**config.mk**
```make
export PLATFORM = asap7
export DESIGN_NAME = imem_loader_flat
export DESIGN_NICKNAME = d
export VERILOG_FILES = /design/src/rtl/imem_loader_if.sv /design/src/rtl/imem_loader.sv /design/src/flat_wrapper.sv
export SDC_FILE = /design/constraint.sdc
export NUM_CORES = 1
export LEC_CHECK = 0
export BUFFER_PORTS_ARGS = -buffer_cell BUFx4_ASAP7_75t_R
export CORE_ASPECT_RATIO = 0.5
export CORE_MARGIN = 2
export CORE_UTILIZATION = 25
export CORNER = BC
export CTS_CLUSTER_DIAMETER = 50
export DETAILED_ROUTE_END_ITERATION = 10
export GPL_TIMING_DRIVEN = 0
export PLACE_DENSITY = 0.54
export SYNTH_ARGS = -nofsm -noshare
export SYNTH_HDL_FRONTEND = slang
export SYNTH_SLANG_ARGS = --single-unit
```
**constraint.sdc**
```tcl
# times in ps, capacitances in fF
create_clock -name clk -period 499 [get_ports clk]
set_clock_uncertainty 10 [all_clocks]
set_input_delay 24.95 -clock clk [delete_from_list [all_inputs] [get_ports clk]]
set_output_delay 24.95 -clock clk [all_outputs]
set_load 1 [all_outputs]
```
**src/rtl/imem_loader_if.sv**
```systemverilog
// Stream-in / byte-write-out bundle for the boot-time instruction memory loader.
interface imem_loader_if #(
  parameter int DEPTH = 32
);
  localparam int AW = $clog2(DEPTH);

  logic          start;
  logic          in_valid;
  logic [31:0]   in_data;
  logic          in_last;
  logic          in_ready;
  logic          mem_we;
  logic [AW-1:0] mem_addr;
  logic [7:0]    mem_wdata;
  logic          core_hold;
  logic          load_done;
  logic          overflow;
  logic [31:0]   checksum;

  modport master (
    output start, in_valid, in_data, in_last,
    input  in_ready, mem_we, mem_addr, mem_wdata,
    input  core_hold, load_done, overflow, checksum
  );

  modport slave (
    input  start, in_valid, in_data, in_last,
    output in_ready, mem_we, mem_addr, mem_wdata,
    output core_hold, load_done, overflow, checksum
  );
endinterface

```
**src/rtl/imem_loader.sv**
```systemverilog
// Splits 32-bit boot words into little-endian byte writes and holds the core until loaded.
// Optional running word sum on bus.checksum when IMEM_LOADER_CHECKSUM_EN is defined.
//
// state   | meaning
// --------+------------------------------------------------------------
// S_IDLE  | after reset; core held, waiting for start
// S_LOAD  | in_ready high, waiting for the next word
// S_WRITE | emitting the four bytes of the latched word, one per cycle
// S_DONE  | image complete (or overflowed); core released
module imem_loader #(
  parameter int ADD_WIDTH = 8,
  parameter int DEPTH     = 32
) (
  input  logic         clk,
  input  logic         reset_n,
  imem_loader_if.slave bus
);
  localparam int AW = $clog2(DEPTH);

  typedef enum logic [1:0] {
    S_IDLE  = 2'd0,
    S_LOAD  = 2'd1,
    S_WRITE = 2'd2,
    S_DONE  = 2'd3
  } state_t;

  state_t                r_state;
  state_t                w_state_nx;
  logic [AW-1:0]         r_addr;
  logic [AW-1:0]         w_addr_nx;
  logic [1:0]            r_idx;
  logic [1:0]            w_idx_nx;
  logic [31:0]           r_word;
  logic [31:0]           w_word_nx;
  logic                  r_last;
  logic                  w_last_nx;
  logic                  r_ovf;
  logic                  w_ovf_nx;
  logic [ADD_WIDTH-1:0]  w_byte_nx;

  logic                  r_in_ready;
  logic                  r_mem_we;
  logic [ADD_WIDTH-1:0]  r_mem_wdata;
  logic                  r_core_hold;
  logic                  r_load_done;

  always_comb begin
    w_state_nx = r_state;
    w_addr_nx  = r_addr;
    w_idx_nx   = r_idx;
    w_word_nx  = r_word;
    w_last_nx  = r_last;
    w_ovf_nx   = r_ovf;
    case (r_state)
      S_IDLE, S_DONE: begin
        if (bus.start) begin
          w_state_nx = S_LOAD;
          w_addr_nx  = '0;
          w_ovf_nx   = 1'b0;
        end
      end
      S_LOAD: begin
        if (bus.in_valid && r_in_ready) begin
          w_word_nx  = bus.in_data;
          w_last_nx  = bus.in_last;
          w_idx_nx   = 2'd0;
          w_state_nx = S_WRITE;
        end
      end
      S_WRITE: begin
        w_addr_nx = r_addr + 1'b1;
        w_idx_nx  = r_idx + 1'b1;
        if (r_idx == 2'd3) begin
          // in_last wins over a wrap: a full image ending exactly at DEPTH is not an overflow
          if (r_last) begin
            w_state_nx = S_DONE;
          end else if (r_addr == AW'(DEPTH - 1)) begin
            w_state_nx = S_DONE;
            w_ovf_nx   = 1'b1;
          end else begin
            w_state_nx = S_LOAD;
          end
        end
      end
      default: w_state_nx = S_IDLE;
    endcase
    w_byte_nx = w_word_nx[{w_idx_nx, 3'b000} +: ADD_WIDTH];
  end

  always_ff @(posedge clk or negedge reset_n) begin
    if (!reset_n) begin
      r_state <= S_IDLE;
      r_addr  <= '0;
      r_idx   <= 2'd0;
      r_word  <= '0;
      r_last  <= 1'b0;
      r_ovf   <= 1'b0;
    end else begin
      r_state <= w_state_nx;
      r_addr  <= w_addr_nx;
      r_idx   <= w_idx_nx;
      r_word  <= w_word_nx;
      r_last  <= w_last_nx;
      r_ovf   <= w_ovf_nx;
    end
  end

  // Outputs are registered from next-state so they line up with the state they describe.
  always_ff @(posedge clk or negedge reset_n) begin
    if (!reset_n) begin
      r_in_ready  <= 1'b0;
      r_mem_we    <= 1'b0;
      r_mem_wdata <= '0;
      r_core_hold <= 1'b1;
      r_load_done <= 1'b0;
    end else begin
      r_in_ready  <= (w_state_nx == S_LOAD);
      r_mem_we    <= (w_state_nx == S_WRITE);
      r_mem_wdata <= w_byte_nx;
      r_core_hold <= (w_state_nx != S_DONE);
      r_load_done <= (w_state_nx == S_DONE);
    end
  end

  assign bus.in_ready  = r_in_ready;
  assign bus.mem_we    = r_mem_we;
  assign bus.mem_addr  = r_addr;
  assign bus.mem_wdata = r_mem_wdata;
  assign bus.core_hold = r_core_hold;
  assign bus.load_done = r_load_done;
  assign bus.overflow  = r_ovf;

`ifdef IMEM_LOADER_CHECKSUM_EN
  logic        w_accept;
  logic        w_clear;
  logic [31:0] r_checksum;

  assign w_accept = (r_state == S_LOAD) && bus.in_valid && r_in_ready;
  assign w_clear  = bus.start && ((r_state == S_IDLE) || (r_state == S_DONE));

  always_ff @(posedge clk or negedge reset_n) begin
    if (!reset_n) begin
      r_checksum <= '0;
    end else if (w_clear) begin
      r_checksum <= '0;
    end else if (w_accept) begin
      r_checksum <= r_checksum + bus.in_data;
    end
  end

  assign bus.checksum = r_checksum;
`else
  assign bus.checksum = '0;
`endif

endmodule

```
**src/flat_wrapper.sv**
```systemverilog
// flat-port wrapper written by rule: the top's interface ports become plain ports
module imem_loader_flat 
#(
  parameter int ADD_WIDTH = 8,
  parameter int DEPTH     = 32
)
  (clk, reset_n, bus_start, bus_in_valid, bus_in_data, bus_in_last, bus_in_ready, bus_mem_we, bus_mem_addr, bus_mem_wdata, bus_core_hold, bus_load_done, bus_overflow, bus_checksum);
  imem_loader_if #(.DEPTH(DEPTH)) bus_i ();
  input  logic clk;
  input  logic reset_n;
  input wire logic [$bits(bus_i.start)-1:0] bus_start;
  input wire logic [$bits(bus_i.in_valid)-1:0] bus_in_valid;
  input wire logic [$bits(bus_i.in_data)-1:0] bus_in_data;
  input wire logic [$bits(bus_i.in_last)-1:0] bus_in_last;
  output wire logic [$bits(bus_i.in_ready)-1:0] bus_in_ready;
  output wire logic [$bits(bus_i.mem_we)-1:0] bus_mem_we;
  output wire logic [$bits(bus_i.mem_addr)-1:0] bus_mem_addr;
  output wire logic [$bits(bus_i.mem_wdata)-1:0] bus_mem_wdata;
  output wire logic [$bits(bus_i.core_hold)-1:0] bus_core_hold;
  output wire logic [$bits(bus_i.load_done)-1:0] bus_load_done;
  output wire logic [$bits(bus_i.overflow)-1:0] bus_overflow;
  output wire logic [$bits(bus_i.checksum)-1:0] bus_checksum;
  assign bus_i.start = bus_start;
  assign bus_i.in_valid = bus_in_valid;
  assign bus_i.in_data = bus_in_data;
  assign bus_i.in_last = bus_in_last;
  assign bus_in_ready = bus_i.in_ready;
  assign bus_mem_we = bus_i.mem_we;
  assign bus_mem_addr = bus_i.mem_addr;
  assign bus_mem_wdata = bus_i.mem_wdata;
  assign bus_core_hold = bus_i.core_hold;
  assign bus_load_done = bus_i.load_done;
  assign bus_overflow = bus_i.overflow;
  assign bus_checksum = bus_i.checksum;
  imem_loader #(.ADD_WIDTH(ADD_WIDTH), .DEPTH(DEPTH)) u_core (.clk(clk), .reset_n(reset_n), .bus(bus_i));
endmodule
```
; Word-level counts from Yosys, hierarchy flattened
; Cells that the tools add are included.
; W data, S select, Z words.
[word_totals]
regBits = 55
latchBits = 0
ram_bits = 0
mem_bits_ro = 0
out_inout_bits = 50
elab_cells = 51
n_memories = 0
[classes]
n_addsub = 2
n_mul = 0
div_mod_pow = 0
n_lt_le_gt_ge = 0
n_eq_ne = 13
shift = 1
mux = 17
bitwise = 0
reduce_logical = 7
[ops]
columns = cell, n
row1 = $mux W32, 2
row2 = $shiftx A32 B6 Y8, 1
row3 = $mux W2, 6
row4 = $eq A2 B2 Y1 const B, 5
row5 = $pmux W5 S2, 1
row6 = $ne A2 B2 Y1 const B, 3
row7 = $pmux W2 S3, 1
row8 = $add A5 B1 Y5 const B, 1
row9 = $eq A5 B5 Y1 const B, 1
row10 = $mux W5, 1
row11 = $reduce_and A5 Y1, 1
row12 = $eq A2 B1 Y1 const B, 2
row13 = $mux W1, 4
row14 = $ne A2 B1 Y1 const B, 2
row15 = $pmux W2 S2, 1
row16 = $reduce_and A2 Y1, 2
row17 = $add A2 B1 Y2 const B, 1
row18 = $logic_not A2 Y1, 1
row19 = $pmux W1 S2, 1
row20 = $reduce_bool A2 Y1, 1
row21 = $reduce_or A2 Y1, 1
row22 = $logic_and A1 B1 Y1, 1

; Depth between registers and ports, before layout
; Gate-level depths: netlist of run 1.
[depth]
ltp_word = 6
depth_mapped = 8
mapped_depth_nobuf = 5

; Worst setup path after synthesis of run 1
; OpenSTA, ideal clock, no wires.
[synth_timing]
path_kind = reg-to-reg
start = reg u_core.r_state[1]
end = reg u_core.r_mem_wdata[5] (netlist: u_core.bus.mem_wdata[5])
setup_ps = 15.1
arrival_time_ps = 181.7
required_ps = 473.9
path_slack_ps = 292.2
stages_incl_launch_ff = 7
period_less_slack_ps = 206.8
cell_sequence = DFFASRHQNx1 > INVx2 > AND3x2 > AOI211x1 > BUFx6f > OA211x2 > AOI21x1
[synth_between]
elab_chain_cells = 3
word_cells_on_any_way = 5
classes_between = eq/ne (2) / shift (1) / mux (2)
[synth_rtl]
columns = element, line
row1 = from (decl), imem_loader.sv:27  ; state_t r_state;
row2 = from (signal assigned), imem_loader.sv:99  ; r_state <= w_state_nx;
row3 = $eq A2 B2 Y1 or $eq A2 B1 Y1 (tied branches), imem_loader.sv:54  ; case (r_state)
row4 = $pmux W2 S2 *, imem_loader.sv:54
row5 = net u_core.w_idx_nx[1], imem_loader.sv:32  ; logic [1:0] w_idx_nx;
row6 = $shiftx A32 B6 Y8 *, imem_loader.sv:87  ; w_byte_nx = w_word_nx[{w_idx_nx, 3'b000} +: ADD_WIDTH];
row7 = net u_core.w_byte_nx[5], imem_loader.sv:39  ; logic [ADD_WIDTH-1:0] w_byte_nx;
row8 = to (signal assigned), imem_loader.sv:119  ; r_mem_wdata <= w_byte_nx;
row9 = to (decl), imem_loader.sv:43  ; logic [ADD_WIDTH-1:0] r_mem_wdata;
; The timed path passes the listed nets; every way through them passes the cells marked *.
; A chain may end at the register's enable or synchronous reset.

; Worst setup path in the final report of run 1
; Ends and elaborated chain as after synthesis.

==> results of run 1 <==
[through the flow]
| step | worst slack [ps] | instance area, sq um | utilization (%) | power, W | std cells |
|---|---|---|---|---|---|
| 6_report | 271 | 57.3 | 34.6 | 0.000794 | 557 |
| 2_1_floorplan | 292 | 47.1 | - | 0.000624 | 400 |
| 5_1_grt | 264 | 57.3 | 34.6 | 0.000826 | 557 |
| 3_3_place_gp | 275 | 54.4 | 32.9 | 0.000711 | 519 |
| 4_1_cts | 272 | 57.3 | 34.6 | 0.000799 | 557 |
| 3_5_place_dp | 275 | 54.4 | 32.9 | 0.000713 | 519 |
[routing by layer]
layer	GRT usage (%)	vias to the layer above	share of wire [%]
M1	-	1300	-
M2	9.11	1769	40
M3	8.02	175	47
M4	1.43	66	6.7
M5	1.79	0	6.8
M6	0	0	0
M7	0	-	0
[registers in the layout (all words and copies together), names as in the netlist, 2 cells and up]
name / cells
u_core.r_state: 2
u_core.r_word: 32
u_core.bus.mem_addr: 5
u_core.r_idx: 2
u_core.bus.mem_wdata: 8
[cell usage in the layout (no fill, tap or decap), drive strengths merged, types with 2 or more instances in the layout]
cell       synthesis  final
BUF               51    140
INV               57     59
DFFASRHQN         55     55
TIEHI              1     55
TIELO              1     32
OA21              20     20
AO21              19     19
AND5              16     16
OR5               16     16
AOI21             14     14
NAND2             13     13
OAI21             10     10
OR2                9      9
OA211              9      9
AND2               5      5
AND3               5      5
OR3                3      3
NOR2               2      2
AND4               2      2
OR4                2      2
[worst paths after layout]
kind                                                  start                           endpoint  slack, ps
worst max-delay path            u_core.r_state[1]$_DFF_PN0_  u_core.bus.mem_wdata[5]$_DFF_PN0_        271
worst min-delay path                                reset_n         u_core.r_word[0]$_DFF_PN0_       -0.2
min in group clk                               bus_in_valid         u_core.r_word[6]$_DFF_PN0_        0.5
worst max register to register  u_core.r_state[1]$_DFF_PN0_  u_core.bus.mem_wdata[5]$_DFF_PN0_        271
max in group asynchronous                           reset_n          u_core.r_last$_DFFE_PN0P_        426
worst min register to register  u_core.r_word[13]$_DFF_PN0_        u_core.r_word[13]$_DFF_PN0_         29
[power breakdown]
part           total [W]  switching, W  internal (W)
clock network  0.0000839     0.0000548     0.0000291
logic           0.000406      0.000208      0.000199
registers       0.000304     0.0000353      0.000268
total           0.000794      0.000298      0.000496
[cell families after synthesis]
family,synth area share (%)
and+or+nand+nor,17.1
other,0.202
DFF,48.1
buffers and inverters,15.3
AOI/OAI and AO/OA,19.1
adders and majority gates,0.303
[layout make-up]
class | instances | area, sq um
Fill cell | 843 | 108
Sequential cell | 55 | 20.8
Multi-Input combinational cell | 150 | 15.8
Timing Repair Buffer | 83 | 7.60
Buffer | 51 | 4.04
Tie cell | 87 | 3.81
Inverter | 57 | 2.60
Tap cell | 66 | 1.92
Clock buffer | 6 | 0.583
Clock inverter | 2 | 0.146
[worst register-to-register path, stage by stage (launching register included)]
cell and delay (ps):
DFFASRHQNx1_ASAP7_75t_R 58, INVx2_ASAP7_75t_R 22, AND3x2_ASAP7_75t_R 34, AOI211x1_ASAP7_75t_R 26, BUFx6f_ASAP7_75t_R 30, OA211x2_ASAP7_75t_R 27, AOI21x1_ASAP7_75t_R 10
[what timing repair did]
item	CTS	global route
endpoints found under the setup margin	0	0
setup buffers	0	0
hold endpoints to repair	72	0
hold buffers	30	0
==> metrics.txt, run 1 <==
# TYPE chip_impl_metric gauge
chip_impl_metric{name="synth_top_cell_area_share",unit="%"} 48.1
chip_impl_info{name="cpMaxStageDelayCell",value="DFFASRHQNx1_ASAP7_75t_R"} 1
chip_impl_info{name="timing_worst_setup_path_type",value="register to register"} 1
chip_impl_metric{name="yosysWarningCount",unit=""} 1
chip_impl_info{name="synth_common_cells",value="55 x DFFASRHQNx1_ASAP7_75t_R, 53 x INVx1_ASAP7_75t_R, 43 x BUFx2_ASAP7_75t_R"} 1
chip_impl_metric{name="core.rowCount",unit=""} 33
chip_impl_metric{name="clock-sinks",unit=""} 55
chip_impl_metric{name="fmax",unit="MHz"} 4390
chip_impl_info{name="cp-end-kind",value="register"} 1
chip_impl_info{name="buffer_cell_driving_the_clock_tree_root",value="BUFx4_ASAP7_75t_R"} 1
chip_impl_metric{name="synth.yosys.seq_area_share",unit="%"} 48.1
chip_impl_metric{name="static_leakage_power",unit="nW"} 28.5
chip_impl_info{name="cts_tree",value="built"} 1
chip_impl_metric{name="yosys_reg_bits",unit=""} 55
chip_impl_info{name="grt_setup_unrepaired",value="no"} 1
chip_impl_metric{name="syn_avg_cell_area",unit="sq um"} 0.138
chip_impl_metric{name="postRouteWirelength",unit="mm"} 1.04
chip_impl_info{name="run_status",value="complete, but fails checks"} 1
chip_impl_metric{name="tightest_slew",unit="ps"} 115
chip_impl_metric{name="overall_die_area",unit="sq um"} 301
chip_impl_metric{name="postRouteAntennaNets",unit=""} 0
chip_impl_metric{name="routed-wl-m3",unit="microns"} 483
chip_impl_metric{name="core",unit="sq um"} 166
chip_impl_info{name="largest_delay_share_family_worst_path",value="compound AO/OA/AOI/OAI gates"} 1
chip_impl_metric{name="wl_m2",unit="microns"} 412
chip_impl_metric{name="drc",unit=""} 0
chip_impl_metric{name="fin_crit",unit="ps"} 228
chip_impl_metric{name="hpwlAfterDp",unit="microns"} 824
chip_impl_info{name="timing.critical_path.from_type",value="register"} 1
chip_impl_metric{name="cp_data_required_time",unit="ps"} 521
chip_impl_metric{name="maxSlewViolCount",unit=""} 0
chip_impl_metric{name="initial_standard_cell_utilization_of_the_core",unit="%"} 26.2
chip_impl_metric{name="period_share",unit="%"} 45.7
chip_impl_metric{name="setup_viol_count_final",unit=""} 0
chip_impl_metric{name="async_reset_ff_share",unit="%"} 100
chip_impl_info{name="synth.area.top_cells",value="DFFASRHQNx1_ASAP7_75t_R 48%, BUFx2_ASAP7_75t_R 7.2%, INVx1_ASAP7_75t_R 5.3%, OA21x2_ASAP7_75t_R 4.7%, AND5x1_ASAP7_75t_R 4.3%"} 1
chip_impl_info{name="yosysMostFrequentCell",value="DFFASRHQNx1_ASAP7_75t_R"} 1
chip_impl_metric{name="worst_r2r_path_depth",unit=""} 6
chip_impl_metric{name="cts-htree-levels",unit=""} 2
chip_impl_metric{name="floorplan.die.width",unit="microns"} 22.6
chip_impl_metric{name="grt_pass1_wl",unit="mm"} 1.62
chip_impl_metric{name="grtUsageTotal",unit="%"} 4.16
chip_impl_metric{name="post_route_cells_drive_above_1_share",unit="%"} 39.5
chip_impl_metric{name="post_synth_num_cell_types",unit=""} 33
chip_impl_metric{name="arrival",unit="ps"} 250
chip_impl_metric{name="power_density",unit="nW/um^2"} 13800
chip_impl_metric{name="num_io_pins",unit=""} 87
chip_impl_info{name="worstPathCellList",value="INVx2, AND3x2, AOI211x1, BUFx6f, OA211x2, AOI21x1"} 1
chip_impl_metric{name="worst_path_largest_cell_delay",unit="ps"} 58
chip_impl_metric{name="setup_total_negative_slack",unit="ps"} 0
chip_impl_metric{name="post_drt_wl_per_cell",unit="microns"} 1.86
chip_impl_metric{name="diodes",unit=""} 0
chip_impl_metric{name="final_net_count",unit=""} 527
chip_impl_metric{name="grt_overflow",unit=""} 0
chip_impl_metric{name="route.m4.wl",unit="microns"} 69
chip_impl_metric{name="fp.dieH",unit="microns"} 13.3
chip_impl_metric{name="drv.max_cap_violation_count",unit=""} 0
chip_impl_metric{name="vias",unit=""} 3310
chip_impl_metric{name="vdd_ir_drop_max",unit="mV"} 2.51
chip_impl_info{name="failing_checks",value="negative hold slack"} 1
chip_impl_metric{name="port_buffers",unit=""} 53
chip_impl_metric{name="drt_first_iter_violations",unit=""} 81
chip_impl_metric{name="cts_resized",unit=""} 0
chip_impl_metric{name="worst-path-buf-inv",unit=""} 2
chip_impl_metric{name="clock_path_buffers",unit=""} 2
chip_impl_metric{name="clkSlewWorstSetupHoldPaths",unit="ps"} 24
chip_impl_info{name="netlist.top_cell.by_area",value="DFFASRHQNx1_ASAP7_75t_R"} 1
chip_impl_metric{name="gpl.final_weighted_congestion",unit=""} 0.525
chip_impl_metric{name="routed_via_density",unit=""} 5.94
chip_impl_metric{name="detailedRoute.firstPassIterationCount",unit=""} 3
chip_impl_info{name="ys_dominant_reg_cell",value="DFFASRHQNx1_ASAP7_75t_R"} 1
chip_impl_metric{name="cp_num_cells",unit=""} 6
chip_impl_metric{name="cts_inserted_buffers",unit=""} 5
chip_impl_metric{name="areaGrowthSynthToFinish",unit="%"} 32.2
chip_impl_metric{name="synth.cell_area",unit="sq um"} 43.4
chip_impl_metric{name="synthesis.instances",unit=""} 315
chip_impl_metric{name="clkLatencyLatePin",unit="ps"} 45
chip_impl_metric{name="finalHoldViolations",unit=""} 1
chip_impl_metric{name="hold_slack",unit="ps"} -0.210
chip_impl_info{name="worst_hold_path_type",value="primary input to async pin"} 1
chip_impl_metric{name="maxSlewHeadroom",unit="%"} 64.0
chip_impl_metric{name="grt_pass1_vias",unit=""} 3109
chip_impl_metric{name="largest_fanout_on_the_critical_path",unit=""} 10
chip_impl_metric{name="grt_max_degree",unit=""} 47
Power figures use the tool's default switching activity.
==> run 2, diff against run 1 <==
Settings changed: PLACE_DENSITY 0.54 to 0.56.
Clock period 499 ps to 200 ps, I/O delays scaled along.
==> metrics.txt, run 2 (synthesis results as in run 1) <==
# TYPE chip_impl_metric gauge
chip_impl_info{name="run_status",value="complete, but fails checks"} 1
chip_impl_info{name="failing_checks",value="negative setup slack"} 1
chip_impl_metric{name="grt_pass1_vias",unit=""} 3328
chip_impl_metric{name="place_inst",unit=""} 519
chip_impl_info{name="final_common_cell",value="BUFx2_ASAP7_75t_R"} 1
chip_impl_metric{name="power_density",unit="nW/um^2"} 34700
chip_impl_metric{name="route.m4.wl",unit="microns"} 83
chip_impl_metric{name="comb_power_share",unit="%"} 53.6
chip_impl_metric{name="period_share",unit="%"} 102
chip_impl_metric{name="setup_viol_count_final",unit=""} 6
chip_impl_metric{name="postRouteWirelength",unit="mm"} 1.09
chip_impl_metric{name="clock_power_share",unit="%"} 11.5
chip_impl_info{name="crit-reg2reg-capture",value="u_core.bus.mem_wdata[2]$_DFF_PN0_"} 1
chip_impl_metric{name="areaGrowthSynthToFinish",unit="%"} 44.3
chip_impl_metric{name="initial_standard_cell_utilization_of_the_core",unit="%"} 26.2
chip_impl_metric{name="total_net_switching_power",unit="W"} 0.000777
chip_impl_metric{name="grt_util_m4",unit="%"} 1.56
chip_impl_metric{name="core.rowCount",unit=""} 33
chip_impl_metric{name="vdd_ir_drop_max",unit="mV"} 6.96
chip_impl_metric{name="grt_overflow",unit=""} 0
chip_impl_metric{name="tightest_slew",unit="ps"} 228
chip_impl_metric{name="layoutNonFillerInstCount",unit=""} 609
chip_impl_info{name="launch_point_of_the_worst_hold_path",value="bus_in_data[15]"} 1
chip_impl_metric{name="power.share.switching",unit="%"} 35.8
chip_impl_metric{name="maxSlewHeadroom",unit="%"} 28.8
chip_impl_info{name="worst_reg2reg_startpoint",value="u_core.r_state[1]$_DFF_PN0_"} 1
chip_impl_metric{name="ff2ff_setup_slack",unit="ps"} -4
chip_impl_info{name="worst_setup_path_startpoint",value="u_core.r_state[1]$_DFF_PN0_"} 1
chip_impl_metric{name="detailedRoute.firstPassIterationCount",unit=""} 4
chip_impl_info{name="worst_hold_path_type",value="primary input to register"} 1
chip_impl_metric{name="diodes",unit=""} 0
chip_impl_metric{name="post_route_cells_drive_above_1_share",unit="%"} 45.3
chip_impl_metric{name="routed-wl-m3",unit="microns"} 525
chip_impl_metric{name="maxSlewViolCount",unit=""} 0
chip_impl_metric{name="clock-sinks",unit=""} 55
chip_impl_metric{name="fp.dieH",unit="microns"} 13.3
chip_impl_metric{name="grtUsageTotal",unit="%"} 4.40
chip_impl_metric{name="finalHoldViolations",unit=""} 0
chip_impl_metric{name="grt_max_degree",unit=""} 56
chip_impl_metric{name="m3_usage",unit="%"} 8.72
chip_impl_metric{name="clkLatencyLatePin",unit="ps"} 44
chip_impl_metric{name="vias",unit=""} 3592
chip_impl_metric{name="largest_reg_flops",unit=""} 32
chip_impl_metric{name="num_io_pins",unit=""} 87
chip_impl_metric{name="worst_r2r_path_depth",unit=""} 6
chip_impl_metric{name="final_net_count",unit=""} 579
chip_impl_metric{name="p_total",unit="W"} 0.00217
chip_impl_metric{name="hold_slack",unit="ps"} 1.29
chip_impl_metric{name="clkSlewWorstSetupHoldPaths",unit="ps"} 22
chip_impl_info{name="buffer_cell_driving_the_clock_tree_root",value="BUFx4_ASAP7_75t_R"} 1
chip_impl_info{name="cts_tree",value="built"} 1
chip_impl_metric{name="gr-usage-m2",unit="%"} 9.48
chip_impl_metric{name="cp_data_required_time",unit="ps"} 222
chip_impl_info{name="most-common-layout-cells",value="96 x BUFx2_ASAP7_75t_R, 58 x BUFx4_ASAP7_75t_R, 55 x DFFASRHQNx1_ASAP7_75t_R, 55 x TIEHIx1_ASAP7_75t_R, 53 x INVx1_ASAP7_75t_R"} 1
chip_impl_info{name="timing.hold.worst_endpoint",value="u_core.r_word[15]$_DFF_PN0_"} 1
chip_impl_metric{name="cell_internal_pwr",unit="W"} 0.00139
chip_impl_info{name="timing.critical_path.from_type",value="register"} 1
chip_impl_metric{name="clock_path_buffers",unit=""} 2
chip_impl_metric{name="core",unit="sq um"} 166
chip_impl_info{name="grt_setup_unrepaired",value="yes"} 1
chip_impl_metric{name="cts-htree-levels",unit=""} 2
chip_impl_metric{name="post_drt_wl_per_cell",unit="microns"} 1.79
chip_impl_metric{name="grt_pass1_wl",unit="mm"} 1.74
chip_impl_metric{name="drc",unit=""} 0
chip_impl_metric{name="static_leakage_power",unit="nW"} 33.5
chip_impl_metric{name="seq_power_share",unit="%"} 34.8
chip_impl_metric{name="fin_ws",unit="ps"} -3.61
chip_impl_metric{name="postRouteAntennaNets",unit=""} 0
chip_impl_metric{name="drt_first_iter_violations",unit=""} 95
chip_impl_metric{name="hpwlAfterDp",unit="microns"} 820
chip_impl_metric{name="arrival",unit="ps"} 226
chip_impl_metric{name="whs_path_depth",unit=""} 4
chip_impl_info{name="timing_worst_setup_path_type",value="register to register"} 1
chip_impl_metric{name="drv.max_cap_violation_count",unit=""} 0
chip_impl_info{name="most_used_routing_layer_in_global_routing",value="M2"} 1
chip_impl_metric{name="fmax",unit="MHz"} 4910
chip_impl_metric{name="wl_m2",unit="microns"} 417
chip_impl_metric{name="port_buffers",unit=""} 53
chip_impl_metric{name="gpl.final_weighted_congestion",unit=""} 0.533
chip_impl_info{name="registers.top_by_ff_count",value="u_core.r_word"} 1
chip_impl_metric{name="fin_crit",unit="ps"} 204
chip_impl_metric{name="overall_die_area",unit="sq um"} 301
chip_impl_info{name="cp-end-kind",value="register"} 1
chip_impl_metric{name="cts_inserted_buffers",unit=""} 5
chip_impl_metric{name="largest_fanout_on_the_critical_path",unit=""} 7
chip_impl_metric{name="routed_via_density",unit=""} 5.90
chip_impl_metric{name="floorplan.die.width",unit="microns"} 22.6
## run 2: metrics by stage
stage               area [sq um]  setup TNS [ps]  util [%]  worst slack, ps
floorplan                   47.2           -4.14         -            -1.13
global placement            54.6            -140      33.0            -19.1
detailed placement          54.6            -116      33.0            -17.7
CTS                         61.5           -26.3      37.1            -5.92
global route                62.6           -45.6      37.8            -7.96
finish                      62.6           -15.0      37.8            -3.61
## run 2: area by class of cell
type                    count  area, sq um
clock buffers               7        0.919
fillers                   878          103
tie cells                  87         3.81
well taps                  66         1.92
clock inverters             1       0.0729
repair buffers            134         11.9
multi-input cells         151         16.1
inverters                  57         2.61
plain buffers              51         4.39
flip-flops and latches     55         20.8
## run 2: power groups by stage
stage	sequential [W]	combinational (W)	clock, W
after floorplan	0.000761	0.000797	0
after global placement	0.000774	0.00100	0
after detailed placement	0.000773	0.00101	0
after CTS	0.000757	0.00111	0.000256
after global routing	0.000766	0.00122	0.000267
final	0.000756	0.00116	0.000250
## run 2: routing by layer
metal	vias to the layer above	share of wire [%]
M3	195	48
M1	1407	-
M7	-	0
M5	0	5.8
M2	1930	38
M4	60	7.6
M6	0	0
## run 2: how the worst max path moves through the flow
| stage | endpoint | cells past startpoint |
|---|---|---|
| after floorplan | u_core.bus.mem_wdata[5]$_DFF_PN0_ | 6 |
| after global placement | u_core.bus.mem_wdata[3]$_DFF_PN0_ | 6 |
| after detailed placement | u_core.bus.mem_wdata[3]$_DFF_PN0_ | 6 |
| after CTS | u_core.bus.mem_wdata[1]$_DFF_PN0_ | 6 |
| after global routing | u_core.bus.mem_wdata[2]$_DFF_PN0_ | 6 |
| final | u_core.bus.mem_wdata[2]$_DFF_PN0_ | 6 |
## run 2: critical path: stages (launching register included)
cell and delay, ps:
DFFASRHQNx1_ASAP7_75t_R 53, BUFx3_ASAP7_75t_R 19, AND4x2_ASAP7_75t_R 19, BUFx6f_ASAP7_75t_R 17
OR5x1_ASAP7_75t_R 33, OA211x2_ASAP7_75t_R 31, AOI21x1_ASAP7_75t_R 10
## run 2: what timing repair did
item                       in CTS  in global routing
hold endpoints to repair       84                  0
cloned                          2                  0
pin swaps                      15                  8
resized for setup              13                  6
hold buffers                   57                  0
setup buffers                  13                 10
setup endpoints to repair      20                 10
